## config.mk

```make
export PLATFORM = ihp-sg13g2
export DESIGN_NAME = alu_arbiter
export DESIGN_NICKNAME = d
export VERILOG_FILES = /design/src/rtl/alu_arb_pkg.sv /design/src/rtl/rr_arbiter.sv /design/src/rtl/alu_arbiter.sv
export SDC_FILE = /design/constraint.sdc
export NUM_CORES = 1
export LEC_CHECK = 0
export BUFFER_PORTS_ARGS = -buffer_cell sg13g2_buf_2
export CORE_MARGIN = 20
export CORE_UTILIZATION = 27
export CTS_CLUSTER_DIAMETER = 100
export DETAILED_ROUTE_END_ITERATION = 8
export HOLD_SLACK_MARGIN = 0.15
export PLACE_DENSITY = 0.56
export SLEW_MARGIN = 40
export SYNTH_ARGS = -nofsm -noshare
export SYNTH_HDL_FRONTEND = slang
export SYNTH_HIERARCHICAL = 1
export SYNTH_SLANG_ARGS = --single-unit
```

## constraint.sdc

```tcl
create_clock -name clk -period 2.35 [get_ports clk]
set_input_delay 0 -clock clk [delete_from_list [all_inputs] [get_ports clk]]
set_output_delay 0 -clock clk [all_outputs]
set_load 0.02 [all_outputs]
```

## src/rtl/alu_arb_pkg.sv

```systemverilog
`default_nettype none
// ============================================================================
// Module   : alu_arb_pkg
// Purpose  : Shared definitions for the ALU arbiter: FSM state encoding,
//            default datapath widths and the watchdog width helper.
// Ports    : none (package)
// Revision : 1.0 - initial release
// ============================================================================
package alu_arb_pkg;

  localparam int NB_DATA_DEF = 8;
  localparam int NB_OP_DEF   = 6;

  // One-hot encoded arbiter states
  typedef enum logic [2:0] {
    ST_IDLE = 3'b001,
    ST_EXEC = 3'b010,
    ST_RESP = 3'b100
  } state_e;

  // Watchdog counter width: just enough to hold TIMEOUT-1 without wrapping.
  function automatic int wdog_width(input int timeout);
    return (timeout > 2) ? $clog2(timeout) : 1;
  endfunction

endpackage
`default_nettype wire

```

## src/rtl/rr_arbiter.sv

```systemverilog
`default_nettype none
// ============================================================================
// Module   : rr_arbiter
// Purpose  : Combinational rotating-priority arbiter. The search starts at
//            the requester after the last grant and wraps modulo N_REQ.
// Ports    : req_i   - request vector
//            last_i  - index of the previously granted requester
//            gnt_o   - one-hot grant (0 when nothing requests)
//            idx_o   - index of the granted requester
//            any_o   - at least one requester is granted
// Revision : 1.0 - initial release
// ============================================================================
module rr_arbiter #(
  parameter int N_REQ = 2,
  parameter int IDXW  = 1
) (
  input  logic [N_REQ-1:0] req_i,
  input  logic [IDXW-1:0]  last_i,
  output logic [N_REQ-1:0] gnt_o,
  output logic [IDXW-1:0]  idx_o,
  output logic             any_o
);

  logic [2*N_REQ-1:0] w_dbl;
  logic [N_REQ-1:0]   w_rot;
  logic [IDXW:0]      w_shift;
  int                 w_cand;

  // Rotate the request vector so that bit 0 is the requester right after
  // last_i; the first set bit then wins.
  always_comb begin
    w_shift = {1'b0, last_i} + (IDXW+1)'(1);
    w_dbl   = {req_i, req_i} >> w_shift;
    w_rot   = w_dbl[N_REQ-1:0];
    w_cand  = 0;
    gnt_o   = '0;
    idx_o   = '0;
    any_o   = 1'b0;
    for (int j = 0; j < N_REQ; j++) begin
      if (!any_o && w_rot[j]) begin
        any_o  = 1'b1;
        w_cand = int'(last_i) + 1 + j;
        if (w_cand >= N_REQ) begin
          w_cand = w_cand - N_REQ;
        end
        idx_o = w_cand[IDXW-1:0];
      end
    end
    if (any_o) begin
      gnt_o = {{(N_REQ-1){1'b0}}, 1'b1} << idx_o;
    end
  end

endmodule
`default_nettype wire

```

## src/rtl/alu_arbiter.sv

```systemverilog
`default_nettype none
// ============================================================================
// Module   : alu_arbiter
// Purpose  : Shares one ALU between N_REQ requesters with round-robin
//            fairness, sequences the ALU start/valid handshake, guards it
//            with a watchdog and returns the result to the owner only.
// Ports    : clk, rst_n          - clock, asynchronous active-low reset
//            req_valid_i/a/b/op  - packed per-requester requests
//            req_ready_o         - one-hot grant (IDLE only)
//            rsp_valid_o/data/timeout - one-cycle response to the owner
//            busy_o              - EXEC or RESP
//            alu_start_o/a/b/op  - ALU command, held during EXEC
//            alu_result_i/valid_i - ALU answer
// Revision : 1.0 - initial release
// ============================================================================
module alu_arbiter
  import alu_arb_pkg::*;
#(
  parameter int NB_DATA = NB_DATA_DEF,
  parameter int NB_OP   = NB_OP_DEF,
  parameter int N_REQ   = 2,
  parameter int TIMEOUT = 16
) (
  input  logic                     clk,
  input  logic                     rst_n,
  input  logic [N_REQ-1:0]         req_valid_i,
  input  logic [N_REQ*NB_DATA-1:0] req_a_i,
  input  logic [N_REQ*NB_DATA-1:0] req_b_i,
  input  logic [N_REQ*NB_OP-1:0]   req_op_i,
  output logic [N_REQ-1:0]         req_ready_o,
  output logic [N_REQ-1:0]         rsp_valid_o,
  output logic [NB_DATA-1:0]       rsp_data_o,
  output logic                     rsp_timeout_o,
  output logic                     busy_o,
  output logic                     alu_start_o,
  output logic [NB_DATA-1:0]       alu_a_o,
  output logic [NB_DATA-1:0]       alu_b_o,
  output logic [NB_OP-1:0]         alu_op_o,
  input  logic [NB_DATA-1:0]       alu_result_i,
  input  logic                     alu_valid_i
);

  localparam int             IDXW    = (N_REQ > 1) ? $clog2(N_REQ) : 1;
  localparam int             WDW     = wdog_width(TIMEOUT);
  localparam logic [WDW-1:0] WD_LAST = WDW'(TIMEOUT - 1);
  localparam logic [IDXW-1:0] LAST_RST = IDXW'(N_REQ - 1);

  state_e               state_q, state_d;
  logic [NB_DATA-1:0]   a_q, a_d, b_q, b_d, res_q, res_d;
  logic [NB_OP-1:0]     op_q, op_d;
  logic [IDXW-1:0]      idx_q, idx_d, last_q, last_d;
  logic [WDW-1:0]       wd_q, wd_d;
  logic                 to_q, to_d;

  logic [N_REQ-1:0]     w_gnt;
  logic [IDXW-1:0]      w_idx;
  logic                 w_any;

  rr_arbiter #(
    .N_REQ (N_REQ),
    .IDXW  (IDXW)
  ) u_rr (
    .req_i  (req_valid_i),
    .last_i (last_q),
    .gnt_o  (w_gnt),
    .idx_o  (w_idx),
    .any_o  (w_any)
  );

  always_ff @(posedge clk or negedge rst_n) begin
    if (!rst_n) begin
      state_q <= ST_IDLE;
      a_q     <= '0;
      b_q     <= '0;
      op_q    <= '0;
      res_q   <= '0;
      idx_q   <= '0;
      last_q  <= LAST_RST;
      wd_q    <= '0;
      to_q    <= 1'b0;
    end else begin
      state_q <= state_d;
      a_q     <= a_d;
      b_q     <= b_d;
      op_q    <= op_d;
      res_q   <= res_d;
      idx_q   <= idx_d;
      last_q  <= last_d;
      wd_q    <= wd_d;
      to_q    <= to_d;
    end
  end

  always_comb begin
    state_d = state_q;
    a_d     = a_q;
    b_d     = b_q;
    op_d    = op_q;
    res_d   = res_q;
    idx_d   = idx_q;
    last_d  = last_q;
    wd_d    = wd_q;
    to_d    = to_q;
    case (state_q)
      ST_IDLE: begin
        // The arbiter only grants valid requesters, so any grant is a transfer.
        if (w_any) begin
          for (int i = 0; i < N_REQ; i++) begin
            if (w_idx == IDXW'(i)) begin
              a_d  = req_a_i[i*NB_DATA +: NB_DATA];
              b_d  = req_b_i[i*NB_DATA +: NB_DATA];
              op_d = req_op_i[i*NB_OP +: NB_OP];
            end
          end
          idx_d   = w_idx;
          last_d  = w_idx;
          wd_d    = '0;
          state_d = ST_EXEC;
        end
      end
      ST_EXEC: begin
        // alu_valid takes precedence over the watchdog terminal count.
        if (alu_valid_i) begin
          res_d   = alu_result_i;
          to_d    = 1'b0;
          state_d = ST_RESP;
        end else if (wd_q == WD_LAST) begin
          res_d   = '0;
          to_d    = 1'b1;
          state_d = ST_RESP;
        end else begin
          wd_d = wd_q + WDW'(1);
        end
      end
      ST_RESP: begin
        state_d = ST_IDLE;
      end
      default: begin
        state_d = ST_IDLE;
      end
    endcase
  end

  // req_ready is combinational, so it is also gated by reset to keep all
  // outputs low while rst_n is asserted.
  assign req_ready_o   = (rst_n && (state_q == ST_IDLE)) ? w_gnt : '0;
  assign busy_o        = (state_q == ST_EXEC) || (state_q == ST_RESP);
  assign alu_start_o   = (state_q == ST_EXEC);
  assign alu_a_o       = a_q;
  assign alu_b_o       = b_q;
  assign alu_op_o      = op_q;
  assign rsp_data_o    = (state_q == ST_RESP) ? res_q : '0;
  assign rsp_timeout_o = (state_q == ST_RESP) && to_q;

  always_comb begin
    rsp_valid_o = '0;
    for (int i = 0; i < N_REQ; i++) begin
      if ((state_q == ST_RESP) && (idx_q == IDXW'(i))) begin
        rsp_valid_o[i] = 1'b1;
      end
    end
  end

endmodule
`default_nettype wire

```

=== Word-level counts from Yosys, hierarchy flattened ===
Cells that the tools add are included.

* Word-level logic and storage cells: 67
* Bits in latches: 0
* Register bits after elaboration: 40
* Bits in read-only memories: 0
* Input bits: 57
* Output and inout port bits: 37
* Memories: 0
* RAM bits: 0

* Reduce and logical (&&, ||, !) cells: 13
* Bitwise operators: 1
* Mux-type cells: 26
* Shift operators: 2
* Eq/ne operators: 8
* Div/mod/pow operators: 0
* $add $sub $neg: 6
* Multiply operators: 0
* Order comparisons: 2

{| class="wikitable"
|+ Operators with widths
! cell !! number
|-
| two-way mux 8 bit || 5
|-
| greater-or-equal comparator 32 x 3 -> 1 bit (second input constant) || 1
|-
| two-way mux 4 bit || 3
|-
| two-way mux 1 bit || 10
|-
| two-way mux 3 bit || 3
|-
| case mux 4 bit (2 select lines) || 1
|-
| two-way mux 6 bit || 1
|-
| case mux 3 bit (2 select lines) || 1
|-
| AND reduction 2 bit || 3
|-
| logical AND 1 bit || 5
|-
| adder 1 x 1 -> 2 bit (second input constant) || 2
|-
| adder 4 x 1 -> 4 bit (second input constant) || 1
|-
| equality test 4 bit (second input constant) || 1
|-
| two-way mux 2 bit || 2
|-
| != test 2 bit (second input constant) || 2
|-
| AND reduction 4 bit || 1
|-
| nonzero test 2 bit || 2
|-
| right shift 4 x 2 -> 2 bit || 1
|-
| adder 2 x 1 -> 3 bit (second input constant) || 1
|-
| equality test 3 x 1 -> 1 bit (second input constant) || 1
|-
| equality test 3 x 2 -> 1 bit (second input constant) || 1
|-
| equality test 3 bit (second input constant) || 1
|-
| != test 3 x 1 -> 1 bit (second input constant) || 1
|-
| greater-or-equal comparator 2 bit (second input constant) || 1
|-
| other kinds (6) || 7
|}

=== Longest topological paths before layout ===
Gate-level depths: netlist (run 1).

* Word-level depth: 9
* Gate-level depth with buffers: 6
* Depth with buffers taken out: 5

=== Modules after synthesis ===
Netlist (run 1), hierarchy kept.

{| class="wikitable"
|+ By module, submodules not included
! module !! cells an instance !! area an instance (um^2) !! sequential area each (um^2) !! instances
|-
| alu_arbiter || 215 || 3516.3 || 1959.6 || 1
|-
| rr_arbiter || 6 || 49.0 || 0.0 || 1
|}

=== Worst setup path before layout (run 1) ===
No wires, ideal clock.

* Kind: register to register
* Start: register state_q[2]
* End: register res_q[0]
* Buffers on the path: 2
* Required time: 2.231 ns
* Arrival time: 0.749 ns
* Period minus slack after synthesis: 0.868 ns
* Setup slack: 1.482 ns
* Cell stages (with the launch flop): 7
* Library setup time: 0.119 ns
* Cells stage by stage: dfrbpq_1 nand3b_1 buf_4 inv_1 o21ai_1 buf_4 a21o_1

* Word-level cells in the longest chain between the ends: 2

{| class="wikitable"
|+ RTL lines
! what !! RTL line !! text
|-
| start, declared || alu_arbiter.sv:48 || <nowiki>state_e state_q, state_d;</nowiki>
|-
| start signal, assigned || alu_arbiter.sv:82 || <nowiki>state_q <= state_d;</nowiki>
|-
| equality test 3 x 2 -> 1 bit || n/a ||
|-
| via alu_start_o || alu_arbiter.sv:35 || <nowiki>output logic alu_start_o,</nowiki>
|-
| AND reduction 2 bit (no source line) || n/a ||
|-
| end signal, assigned || alu_arbiter.sv:86 || <nowiki>res_q <= res_d;</nowiki>
|-
| end, declared || alu_arbiter.sv:49 || <nowiki>logic [NB_DATA-1:0] a_q, a_d, b_q, b_d, res_q, res_d;</nowiki>
|}

The timed path passes the listed nets, and every way through them passes these cells.
A chain may end at the register's enable or synchronous reset.

=== Worst setup path in the final report (run 1) ===
* Start: register last_q
* End: register b_q[5], in the netlist alu_b_o[5]

* Word-level cells in the longest chain between the ends: 7
* Elaborated cells between the ends (all ways): 18
* Classes of those cells: 5 x add/sub; 2 x order compare; 1 x shift; 7 x mux; 3 x reduce/logical

{| class="wikitable"
|+ RTL lines
! what !! RTL line !! text
|-
| start, declared || alu_arbiter.sv:51 || <nowiki>logic [IDXW-1:0] idx_q, idx_d, last_q, last_d;</nowiki>
|-
| start signal, assigned || alu_arbiter.sv:88 || <nowiki>last_q <= last_d;</nowiki>
|-
| branches (longest 5 deep; another with greater-or-equal comparator 32 x 3 -> 1 bit) || n/a ||
|-
| two-way mux 1 bit (*) || rr_arbiter.sv:40 || <nowiki>if (!any_o && w_rot[j]) begin</nowiki>
|-
| via w_idx || alu_arbiter.sv:56 || <nowiki>logic [IDXW-1:0] w_idx;</nowiki>
|-
| two-way mux 8 bit (*) || alu_arbiter.sv:109 || <nowiki>if (w_idx == IDXW'(i)) begin</nowiki>
|-
| end signal, assigned || alu_arbiter.sv:74 || <nowiki>b_q <= '0;</nowiki>
|-
| end signal, assigned || alu_arbiter.sv:84 || <nowiki>b_q <= b_d;</nowiki>
|-
| end, declared || alu_arbiter.sv:49 ||
|}

Mark *: on every way through the listed nets, which the timed path passes.

==> results.sh, run 1 <==
export IMPL_cts_tree="done"
export IMPL_numCtsBuffers=9
export IMPL_drv_cap=0
export IMPL_cts_root_buf="buf_4"
export IMPL_grt_usage_pct=5.24
export IMPL_grt_use_metal3_pct=7.35
export IMPL_nFillCells=818
export IMPL_yosysSeqAreaShare_pct=55.0
export IMPL_power_switching_uw=661
export IMPL_clockPowerShare_pct=11.5
export IMPL_run_status="finished clean"
export IMPL_drt_iter0_drc=63
export IMPL_cts_buffer_depth=2
export IMPL_r2r_slack_ps=720
export IMPL_grtUsagemetal4_pct=0.135
export IMPL_cts_setup_buffers=0
export IMPL_clkLatencyLatePin_ps=230
export IMPL_avgSynthCellArea_um2=16.1
export IMPL_worstSetupStartpoint="last_q"
export IMPL_final_cell_mix="93 x buf_2, 56 x dlygate4sd3_1, 44 x and2_1, 40 x dfrbpq_1, 29 x o21ai_1"
export IMPL_ir_drop_mv=5.79
export IMPL_dp_cells=323
export IMPL_routedWlPerCell_um=23.5
export IMPL_fin_cells=388
export IMPL_yosys_cell_types_count=22
export IMPL_end_kind="flop"
export IMPL_antenna_left=0
export IMPL_fin_nets=447
export IMPL_slew_viol_final=0
export IMPL_hold_slack_ps=194
export IMPL_wl_metal2_um=5350
export IMPL_pre_cts_ws_ps=1010
export IMPL_syn2layout_area_growth_pct=54.1
export IMPL_finalSetupViolCount=0
export IMPL_wl_um=9130
export IMPL_synthFlopType="dfrbpq_1"
export IMPL_die_x_um=155
export IMPL_postSynthCellCount=221
export IMPL_arrival_ps=1730
export IMPL_htreeDepth=3
export IMPL_drc_errors=0
export IMPL_cts_repair_resize_count=0
export IMPL_start_kind="flop"
export IMPL_wl_metal3_um=3580
export IMPL_clock_sinks=40
export IMPL_ys_warn_count=4
export IMPL_row_count=29
export IMPL_max_stage_delay_ps=400
export IMPL_worstMarginPinSlew_ps=315
export IMPL_design_core_area_um2=12600
export IMPL_timing_fmax_mhz=612
export IMPL_swShare_pct=26.3
export IMPL_cp_cell_sequence="inv_1 -> a21oi_1 -> inv_1 -> buf_1 -> buf_1 -> a21oi_1 -> dlygate4sd3_1 -> o21ai_1"
export IMPL_seqPwrFrac_pct=56.2
export IMPL_combinationalPowerShare_pct=32.3
export IMPL_holdBufCountCts=56
export IMPL_first_global_vias=2075
export IMPL_cp_num_buf_inv=5
export IMPL_gp_congestion=0.532
export IMPL_drive_gt1_share_pct=26.8
export IMPL_hold_start="req_valid_i[0]"
export IMPL_fanout_violations=0
export IMPL_p_int_mw=1.85
export IMPL_via_count=1930
export IMPL_p_leak_nw=476
export IMPL_synth_seq_cells=40
export IMPL_wl_metal4_um=199
export IMPL_hold_path_class="in -> reg"
export IMPL_synth_area_um2=3570
export IMPL_grt_overflow=0
export IMPL_finalHoldViolCount=0
export IMPL_cp_max_fo=7
export IMPL_grt_pass1_wl_um=13800
export IMPL_fin_crit_sh_pct=69.5
export IMPL_syn_num_nets=278
export IMPL_tns_ps=0
export IMPL_required_ps=2450
export IMPL_layout_commonest_cell="buf_2"
export IMPL_seqCellArea_um2=1960
export IMPL_io_pins=94
export IMPL_cpMaxStageDelayCell="dlygate4sd3_1"
export IMPL_fin_ws_ps=716
export IMPL_antenna_found_initial=0
export IMPL_rsz0062_at_grt="no"
export IMPL_path_delay_family="buffers and inverters"
export IMPL_die_area_um2=24000
export IMPL_slew_headroom_pct=87.4
export IMPL_p_per_area_nw_per_um2=457
export IMPL_setup_worst_path_class="reg -> reg"
export IMPL_multi_input_area_um2=1420
export IMPL_finClkSkew_ps=6.28
export IMPL_dp_hpwl_um=7190
export IMPL_dr_pass1_iters=4
export IMPL_metal2_usage_pct=14.4
export IMPL_start_util_pct=28.4
export IMPL_fin_crit_ps=1630
export IMPL_vias_per_cell=4.97
export IMPL_clk_pin_slew_worst_paths_ps=40
export IMPL_grt_busiest_layer="Metal2"
export IMPL_worstReg2RegStart="last_q"
export IMPL_nWellTaps=0
export IMPL_port_buffers=93
export IMPL_diodes=0
export IMPL_grt_max_degree=9
export IMPL_die_h_um=155
[cells in the mapped netlist (all sizes together), types with 2 or more instances]
master / count / share of area (%)
and2: 44 / 11
dfrbpq: 40 / 55
o21ai: 29 / 7.4
nand2: 28 / 5.7
a21oi: 26 / 6.6
buf: 14 / 3.6
a21o: 10 / 3.6
inv: 10 / 1.5
nor2: 9 / 1.9
nand2b: 2 / 0.66
nand3b: 2 / 0.71
[metal layers]
layer,share of wire [%],vias up
Metal5,0,-
Metal4,2.2,0
Metal3,39,26
Metal2,59,812
Metal1,-,1092
[cell type report]
class,count,area share [%]
Sequential cell,40,35.7
Timing Repair Buffer,172,35.0
Multi-Input combinational cell,157,25.9
Clock buffer,9,2.38
Inverter,10,0.991
[power by group through the flow]
stage               sequential, mW  combinational (mW)  clock [mW]
finish                        1.41               0.812       0.288
global route                  1.44               0.901       0.323
CTS                           1.42               0.825       0.299
detailed placement            1.43               0.708           0
global placement              1.43               0.694           0
floorplan                     1.50               0.347           0
[logic make-up after synthesis]
group / share of synthesized area, %
DFF: 55.0
buffers and inverters: 5.09
AOI/OAI and AO/OA: 17.6
and+or+nand+nor: 22.0
xor gates and xnor gates: 0.407
[worst reg2reg max path: cells and delay by family (launching register included)]
kind,cells,stage delay [ps]
compound gates,3,350
buf+inv,5,970
flops,1,170
[worst paths after layout]
check / depth (start not counted) / to
max in group asynchronous: 4 / alu_op_o[3]
setup / recovery: 8 / alu_b_o[5]
setup reg to reg: 8 / alu_b_o[5]
min in group asynchronous: 2 / res_q[4]
hold / removal: 4 / state_q[1]
hold reg to reg: 2 / alu_a_o[7]
[flip-flops by register name (all words and copies together), names as in the netlist]
| signal | count |
|---|---|
| last_q | 1 |
| wd_q | 4 |
| res_q | 8 |
| alu_op_o | 6 |
| to_q | 1 |
| state_q | 3 |
| idx_q | 1 |
| alu_a_o | 8 |
| alu_b_o | 8 |
[through the flow]
| stage | utilization, % | area [µm²] | power (mW) |
|---|---|---|---|
| 6_report | 43.7 | 5490 | 2.51 |
| 4_1_cts | 43.7 | 5490 | 2.54 |
| 2_1_floorplan | - | 3570 | 1.84 |
| 3_3_place_gp | 35.4 | 4450 | 2.12 |
| 3_5_place_dp | 35.4 | 4450 | 2.14 |
| 5_1_grt | 43.7 | 5490 | 2.66 |
(Power assumes the default switching activity.)
==> inputs of run 2 (changes only) <==
ABC_AREA = 1   (was not set)
PLACE_DENSITY = 0.58   (was 0.56)
clock period = 1.4 ns   (was 2.35 ns; I/O delays follow)
==> run 2 against run 1 <==
Against the previous run: synthesized cell count is 1.4% higher; critical path depth is 2 lower; via count is 4.3% higher; sequential share of layout area is 0.70 points lower; fmax is 28% higher; sequential cell count stayed put; highest routed layer is now Metal5.
==> results.sh, run 2 <==
export IMPL_run_status="finished clean"
export IMPL_drv_cap=0
export IMPL_port_buffers=93
export IMPL_layout_commonest_cell="buf_2"
export IMPL_yosys_top_cells_count="80 x nand2_1, 40 x dfrbpq_1, 35 x nand3_1, 13 x inv_1, 13 x nor2_1"
export IMPL_rsz0062_at_grt="no"
export IMPL_timing_rr_end="res_q[4]"
export IMPL_ys_warn_count=4
export IMPL_die_x_um=153
export IMPL_fin_nets=468
export IMPL_clock_sinks=40
export IMPL_avgSynthCellArea_um2=15.4
export IMPL_numCtsBuffers=9
export IMPL_p_leak_nw=464
export IMPL_vias_per_cell=4.92
export IMPL_wl_um=9440
export IMPL_start_util_pct=27.9
export IMPL_cts_root_buf="buf_4"
export IMPL_p_per_area_nw_per_um2=766
export IMPL_drc_errors=0
export IMPL_dr_pass1_iters=4
export IMPL_antenna_left=0
export IMPL_synth_top_area_share_pct=56.7
export IMPL_die_area_um2=23400
export IMPL_worstMarginPinSlew_ps=263
export IMPL_holdPathStages=5
export IMPL_cpMaxStageDelayCell="dlygate4sd3_1"
export IMPL_fin_crit_sh_pct=91.2
export IMPL_r2r_slack_ps=120
export IMPL_cts_buffer_depth=2
export IMPL_start_kind="flop"
export IMPL_hold_path_class="in -> reg"
export IMPL_row_count=29
export IMPL_htreeDepth=3
export IMPL_ff2ff_path_depth=6
export IMPL_fin_crit_ps=1280
export IMPL_synth_area_leaders="dfrbpq_1 57%, nand2_1 17%, nand3_1 9.2%"
export IMPL_tns_ps=0
export IMPL_die_h_um=153
export IMPL_nWellTaps=0
export IMPL_via_count=2013
export IMPL_grt_overflow=0
export IMPL_grt_pass1_wl_um=14500
export IMPL_ir_drop_mv=8.38
export IMPL_power_total_mw=4.29
export IMPL_cp_max_fo=6
export IMPL_gp_congestion=0.567
export IMPL_grt_usage_pct=5.57
export IMPL_final_util_pct=45.3
export IMPL_postSynthCellCount=224
export IMPL_yosys_cell_types_count=22
export IMPL_synth_seq_cells=40
export IMPL_yosysTopAreaCell="dfrbpq_1"
export IMPL_timing_fmax_mhz=784
export IMPL_first_global_vias=2262
export IMPL_routedWlPerCell_um=23.1
export IMPL_drt_iter0_drc=35
export IMPL_final_cell_mix="95 x buf_2, 80 x nand2_1, 63 x dlygate4sd3_1, 40 x dfrbpq_1, 35 x nand3_1"
export IMPL_whs_endpoint="idx_q"
export IMPL_fanout_violations=0
export IMPL_end_kind="flop"
export IMPL_diodes=0
export IMPL_synthMostInstantiatedCell="nand2_1"
export IMPL_yosysSeqAreaShare_pct=56.7
export IMPL_syn2layout_area_growth_pct=62.2
export IMPL_finClkSkew_ps=4.95
export IMPL_finalHoldViolCount=0
export IMPL_cts_tree="done"
export IMPL_dp_hpwl_um=7050
export IMPL_drive_gt1_share_pct=28.6
export IMPL_clkLatencyLatePin_ps=230
export IMPL_clk_pin_slew_worst_paths_ps=40
export IMPL_final_area_um2=5600
export IMPL_cp_cell_sequence="nand3b_1 -> inv_2 -> buf_1 -> nand3_1 -> dlygate4sd3_1 -> o21ai_1"
export IMPL_setup_worst_path_class="reg -> reg"
export IMPL_antenna_found_initial=0
export IMPL_slew_headroom_pct=89.5
export IMPL_hold_start="req_valid_i[0]"
export IMPL_arrival_ps=1380
export IMPL_io_pins=94
export IMPL_max_stage_delay_ps=400
export IMPL_required_ps=1500
export IMPL_syn_num_nets=281
export IMPL_slew_viol_final=0
export IMPL_synthFlopType="dfrbpq_1"
export IMPL_worstReg2RegStart="state_q[2]"
export IMPL_design_core_area_um2=12400
export IMPL_finalSetupViolCount=0
export IMPL_synth_area_um2=3450
export IMPL_dpl_cell_area_um2=4390
export IMPL_grt_max_degree=9
## run 2: cell count changes after synthesis, moves of 5 or more
cell | previous run | this run
o21ai_1 | 29 | 9
nor2_1 | 8 | 13
nand3_1 | 1 | 35
nand2_1 | 28 | 80
a21oi_1 | 26 | 3
a21o_1 | 10 | 0
and2_1 | 44 | 0
## run 2: what timing repair did
item / 4_1_cts / 5_1_grt
gates resized for setup: 0 / 3
hold buffers: 63 / 0
setup endpoints to repair: 0 / 4
setup buffers: 0 / 6
hold endpoints to repair: 39 / 0
## run 2: kinds of logic after synthesis
kind of cell | Yosys count | share of synthesized area (%)
AO/OA/AOI/OAI | 14 | 3.99
XOR/XNOR | 2 | 0.840
buffers and inverters | 29 | 5.93
flip-flops | 40 | 56.7
AND/OR/NAND/NOR | 139 | 32.5
## run 2: where the power goes
part / total [mW] / switching [mW] / internal, mW
logic: 1.43 / 0.783 / 0.647
registers: 2.38 / 0.144 / 2.23
clock network: 0.487 / 0.251 / 0.235
total: 4.29 / 1.18 / 3.12
## run 2: cell type report
class / instances / area (µm²)
fill: 759 / 6760
timing repair buffer: 188 / 2120
sequential: 40 / 1960
multi-input combinational: 155 / 1290
clock buffer: 9 / 131
inverter: 17 / 109
## run 2: worst max path at each step
| stage | to | start |
|---|---|---|
| 2_1_floorplan | wd_q[0] | state_q[2] |
| 3_3_place_gp | alu_op_o[0] | state_q[2] |
| 3_5_place_dp | alu_op_o[0] | state_q[0] |
| 4_1_cts | alu_b_o[0] | state_q[0] |
| 5_1_grt | res_q[0] | state_q[2] |
| 6_report | res_q[4] | state_q[2] |
## run 2: worst max-delay path: cells and delay by family, from the launching register on
family / cells / cell delay [ps]
buffers and inverters: 3 / 650
and+or+nand+nor: 2 / 270
DFF: 1 / 200
AOI/OAI and AO/OA: 1 / 40
## run 2: per-stage QoR
step	hold WS, ps	setup slack, ps	instances
floorplan	97.0	545	224
global placement	177	229	331
detailed placement	179	174	331
CTS	153	44.1	403
global route	187	25.8	409
finish	173	124	409
## run 2: routing by layer
metal	global-route usage [%]	wire length [µm]	vias up	part of all wire (%)
Metal1	-	-	1112	-
Metal2	13.5	5170	867	55
Metal3	8.93	4050	26	43
Metal4	0.487	202	8	2.1
Metal5	0	19	-	0.20
==> inputs of run 3 (changes only) <==
CORE_ASPECT_RATIO = 1.4   (was not set)
==> run 3 against run 2 <==
Against the previous run: routed wire length up 5.2%; power down 0.57%; die area up 0.55%; sequential power about the same; combinational power about the same; cell count down 2.7%; critical path depth unchanged; fmax up 0.34%; first-iteration DRC count up 130%; critical endpoint is now res_q[2]; largest cell class unchanged; largest power group unchanged.
==> results.sh, run 3 (synthesis results as in run 2) <==
export IMPL_worstReg2RegStart="state_q[0]"
export IMPL_cts_tree="done"
export IMPL_finClkSkew_ps=6.06
export IMPL_wl_um=9930
export IMPL_die_area_um2=23600
export IMPL_layout_commonest_cell="buf_2"
export IMPL_finalSetupViolCount=0
export IMPL_hold_slack_ps=308
export IMPL_clock_sinks=40
export IMPL_fin_nets=457
export IMPL_tns_ps=0
export IMPL_clkLatencyLatePin_ps=230
export IMPL_start_util_pct=28.3
export IMPL_cp_cell_sequence="nand3b_1 -> inv_2 -> buf_2 -> nand3_1 -> dlygate4sd3_1 -> o21ai_1"
export IMPL_nWellTaps=0
export IMPL_ir_drop_mv=6.60
export IMPL_grt_max_degree=9
export IMPL_cpMaxStageDelayCell="dlygate4sd3_1"
export IMPL_dp_hpwl_um=7060
export IMPL_syn2layout_area_growth_pct=59.2
export IMPL_io_pins=94
export IMPL_run_status="finished clean"
export IMPL_p_leak_nw=458
export IMPL_top_layer="Metal4"
export IMPL_hold_start="res_q[1]"
export IMPL_worstSetupStartpoint="state_q[0]"
export IMPL_design_core_area_um2=12200
export IMPL_slew_headroom_pct=89.8
export IMPL_drc_errors=0
export IMPL_antenna_left=0
export IMPL_port_buffers=93
export IMPL_dp_cells=325
export IMPL_cp_max_fo=8
export IMPL_timing_fmax_mhz=786
export IMPL_cts_root_buf="buf_4"
export IMPL_htreeDepth=3
export IMPL_setup_worst_path_class="reg -> reg"
export IMPL_first_global_vias=2089
export IMPL_grt_pass1_wl_um=14500
export IMPL_required_ps=1500
export IMPL_diodes=0
export IMPL_final_cell_mix="96 x buf_2, 80 x nand2_1, 61 x dlygate4sd3_1, 40 x dfrbpq_1, 35 x nand3_1"
export IMPL_rsz0062_at_grt="no"
export IMPL_fanout_violations=0
export IMPL_fin_cells=398
export IMPL_r2r_slack_ps=130
export IMPL_grt_usage_pct=5.74
export IMPL_arrival_ps=1370
export IMPL_die_h_um=174
export IMPL_numCtsBuffers=9
export IMPL_max_stage_delay_ps=410
export IMPL_end_kind="flop"
export IMPL_wl_metal3_um=4260
export IMPL_wl_metal2_um=5430
export IMPL_path_delay_family="buffers and inverters"
export IMPL_fin_crit_sh_pct=90.8
export IMPL_hold_path_class="reg -> reg"
export IMPL_antenna_found_initial=0
export IMPL_grt_overflow=0
export IMPL_vias_per_cell=5.21
export IMPL_via_count=2075
export IMPL_drv_cap=0
export IMPL_wl_metal4_um=243
export IMPL_die_x_um=136
export IMPL_row_count=34
export IMPL_worstMarginPinSlew_ps=257
export IMPL_start_kind="flop"
export IMPL_drt_iter0_drc=82
export IMPL_gp_congestion=0.520
export IMPL_finalHoldViolCount=0
export IMPL_dr_pass1_iters=4
export IMPL_clk_pin_slew_worst_paths_ps=50
export IMPL_slew_viol_final=0
export IMPL_routedWlPerCell_um=25.0
export IMPL_p_per_area_nw_per_um2=776
export IMPL_drive_gt1_share_pct=29.4
export IMPL_fin_crit_ps=1270
export IMPL_cp_num_buf_inv=3
export IMPL_cts_buffer_depth=2
run 3: cell types whose count changed in the layout (fill, tap and decap cells not counted):
| cell | change |
|---|---|
| dlygate4sd3_1 | -2 |
| buf_4 | -1 |
| buf_2 | +1 |
| buf_1 | -9 |
run 3: final cells by class:
type | instances | area [µm²]
fill | 766 | 6710
multi-input combinational | 155 | 1290
sequential | 40 | 1960
inverter | 17 | 109
timing repair buffer | 177 | 2010
clock buffer | 9 | 131
run 3: final timing paths:
kind,end,cells after the start
min in group asynchronous,res_q[1],2
setup reg to reg,res_q[2],6
setup / recovery,res_q[2],6
max in group asynchronous,alu_b_o[6],4
hold reg to reg,res_q[1],2
hold / removal,res_q[1],2
run 3: layer usage:
metal	up-vias	GRT usage, %
Metal5	-	0
Metal1	1090	-
Metal3	52	8.38
Metal2	933	15.3
Metal4	0	0
run 3: metrics by stage:
stage	total power [mW]	cell area [µm²]	utilization [%]	setup slack, ps
global route	4.51	5500	45.0	42.4
detailed placement	3.67	4350	35.6	280
floorplan	3.13	3450	-	545
global placement	3.65	4350	35.6	273
finish	4.27	5500	45.0	128
CTS	4.29	5480	44.8	16.8
run 3: what timing repair did:
action | in CTS | in global routing
resized for setup | 0 | 2
endpoints found under the hold margin | 39 | 0
hold buffers | 61 | 0
setup buffers | 0 | 3
endpoints found under the setup margin | 0 | 2
run 3: tightest hold or removal path: stages (launching register included):
cell,delay (ps)
dfrbpq_1,170
inv_1,40
o21ai_1,60
run 3: power breakdown:
part / internal [mW] / switching [mW]
Sequential: 2.23 / 0.140
Clock: 0.236 / 0.257
Combinational: 0.614 / 0.790
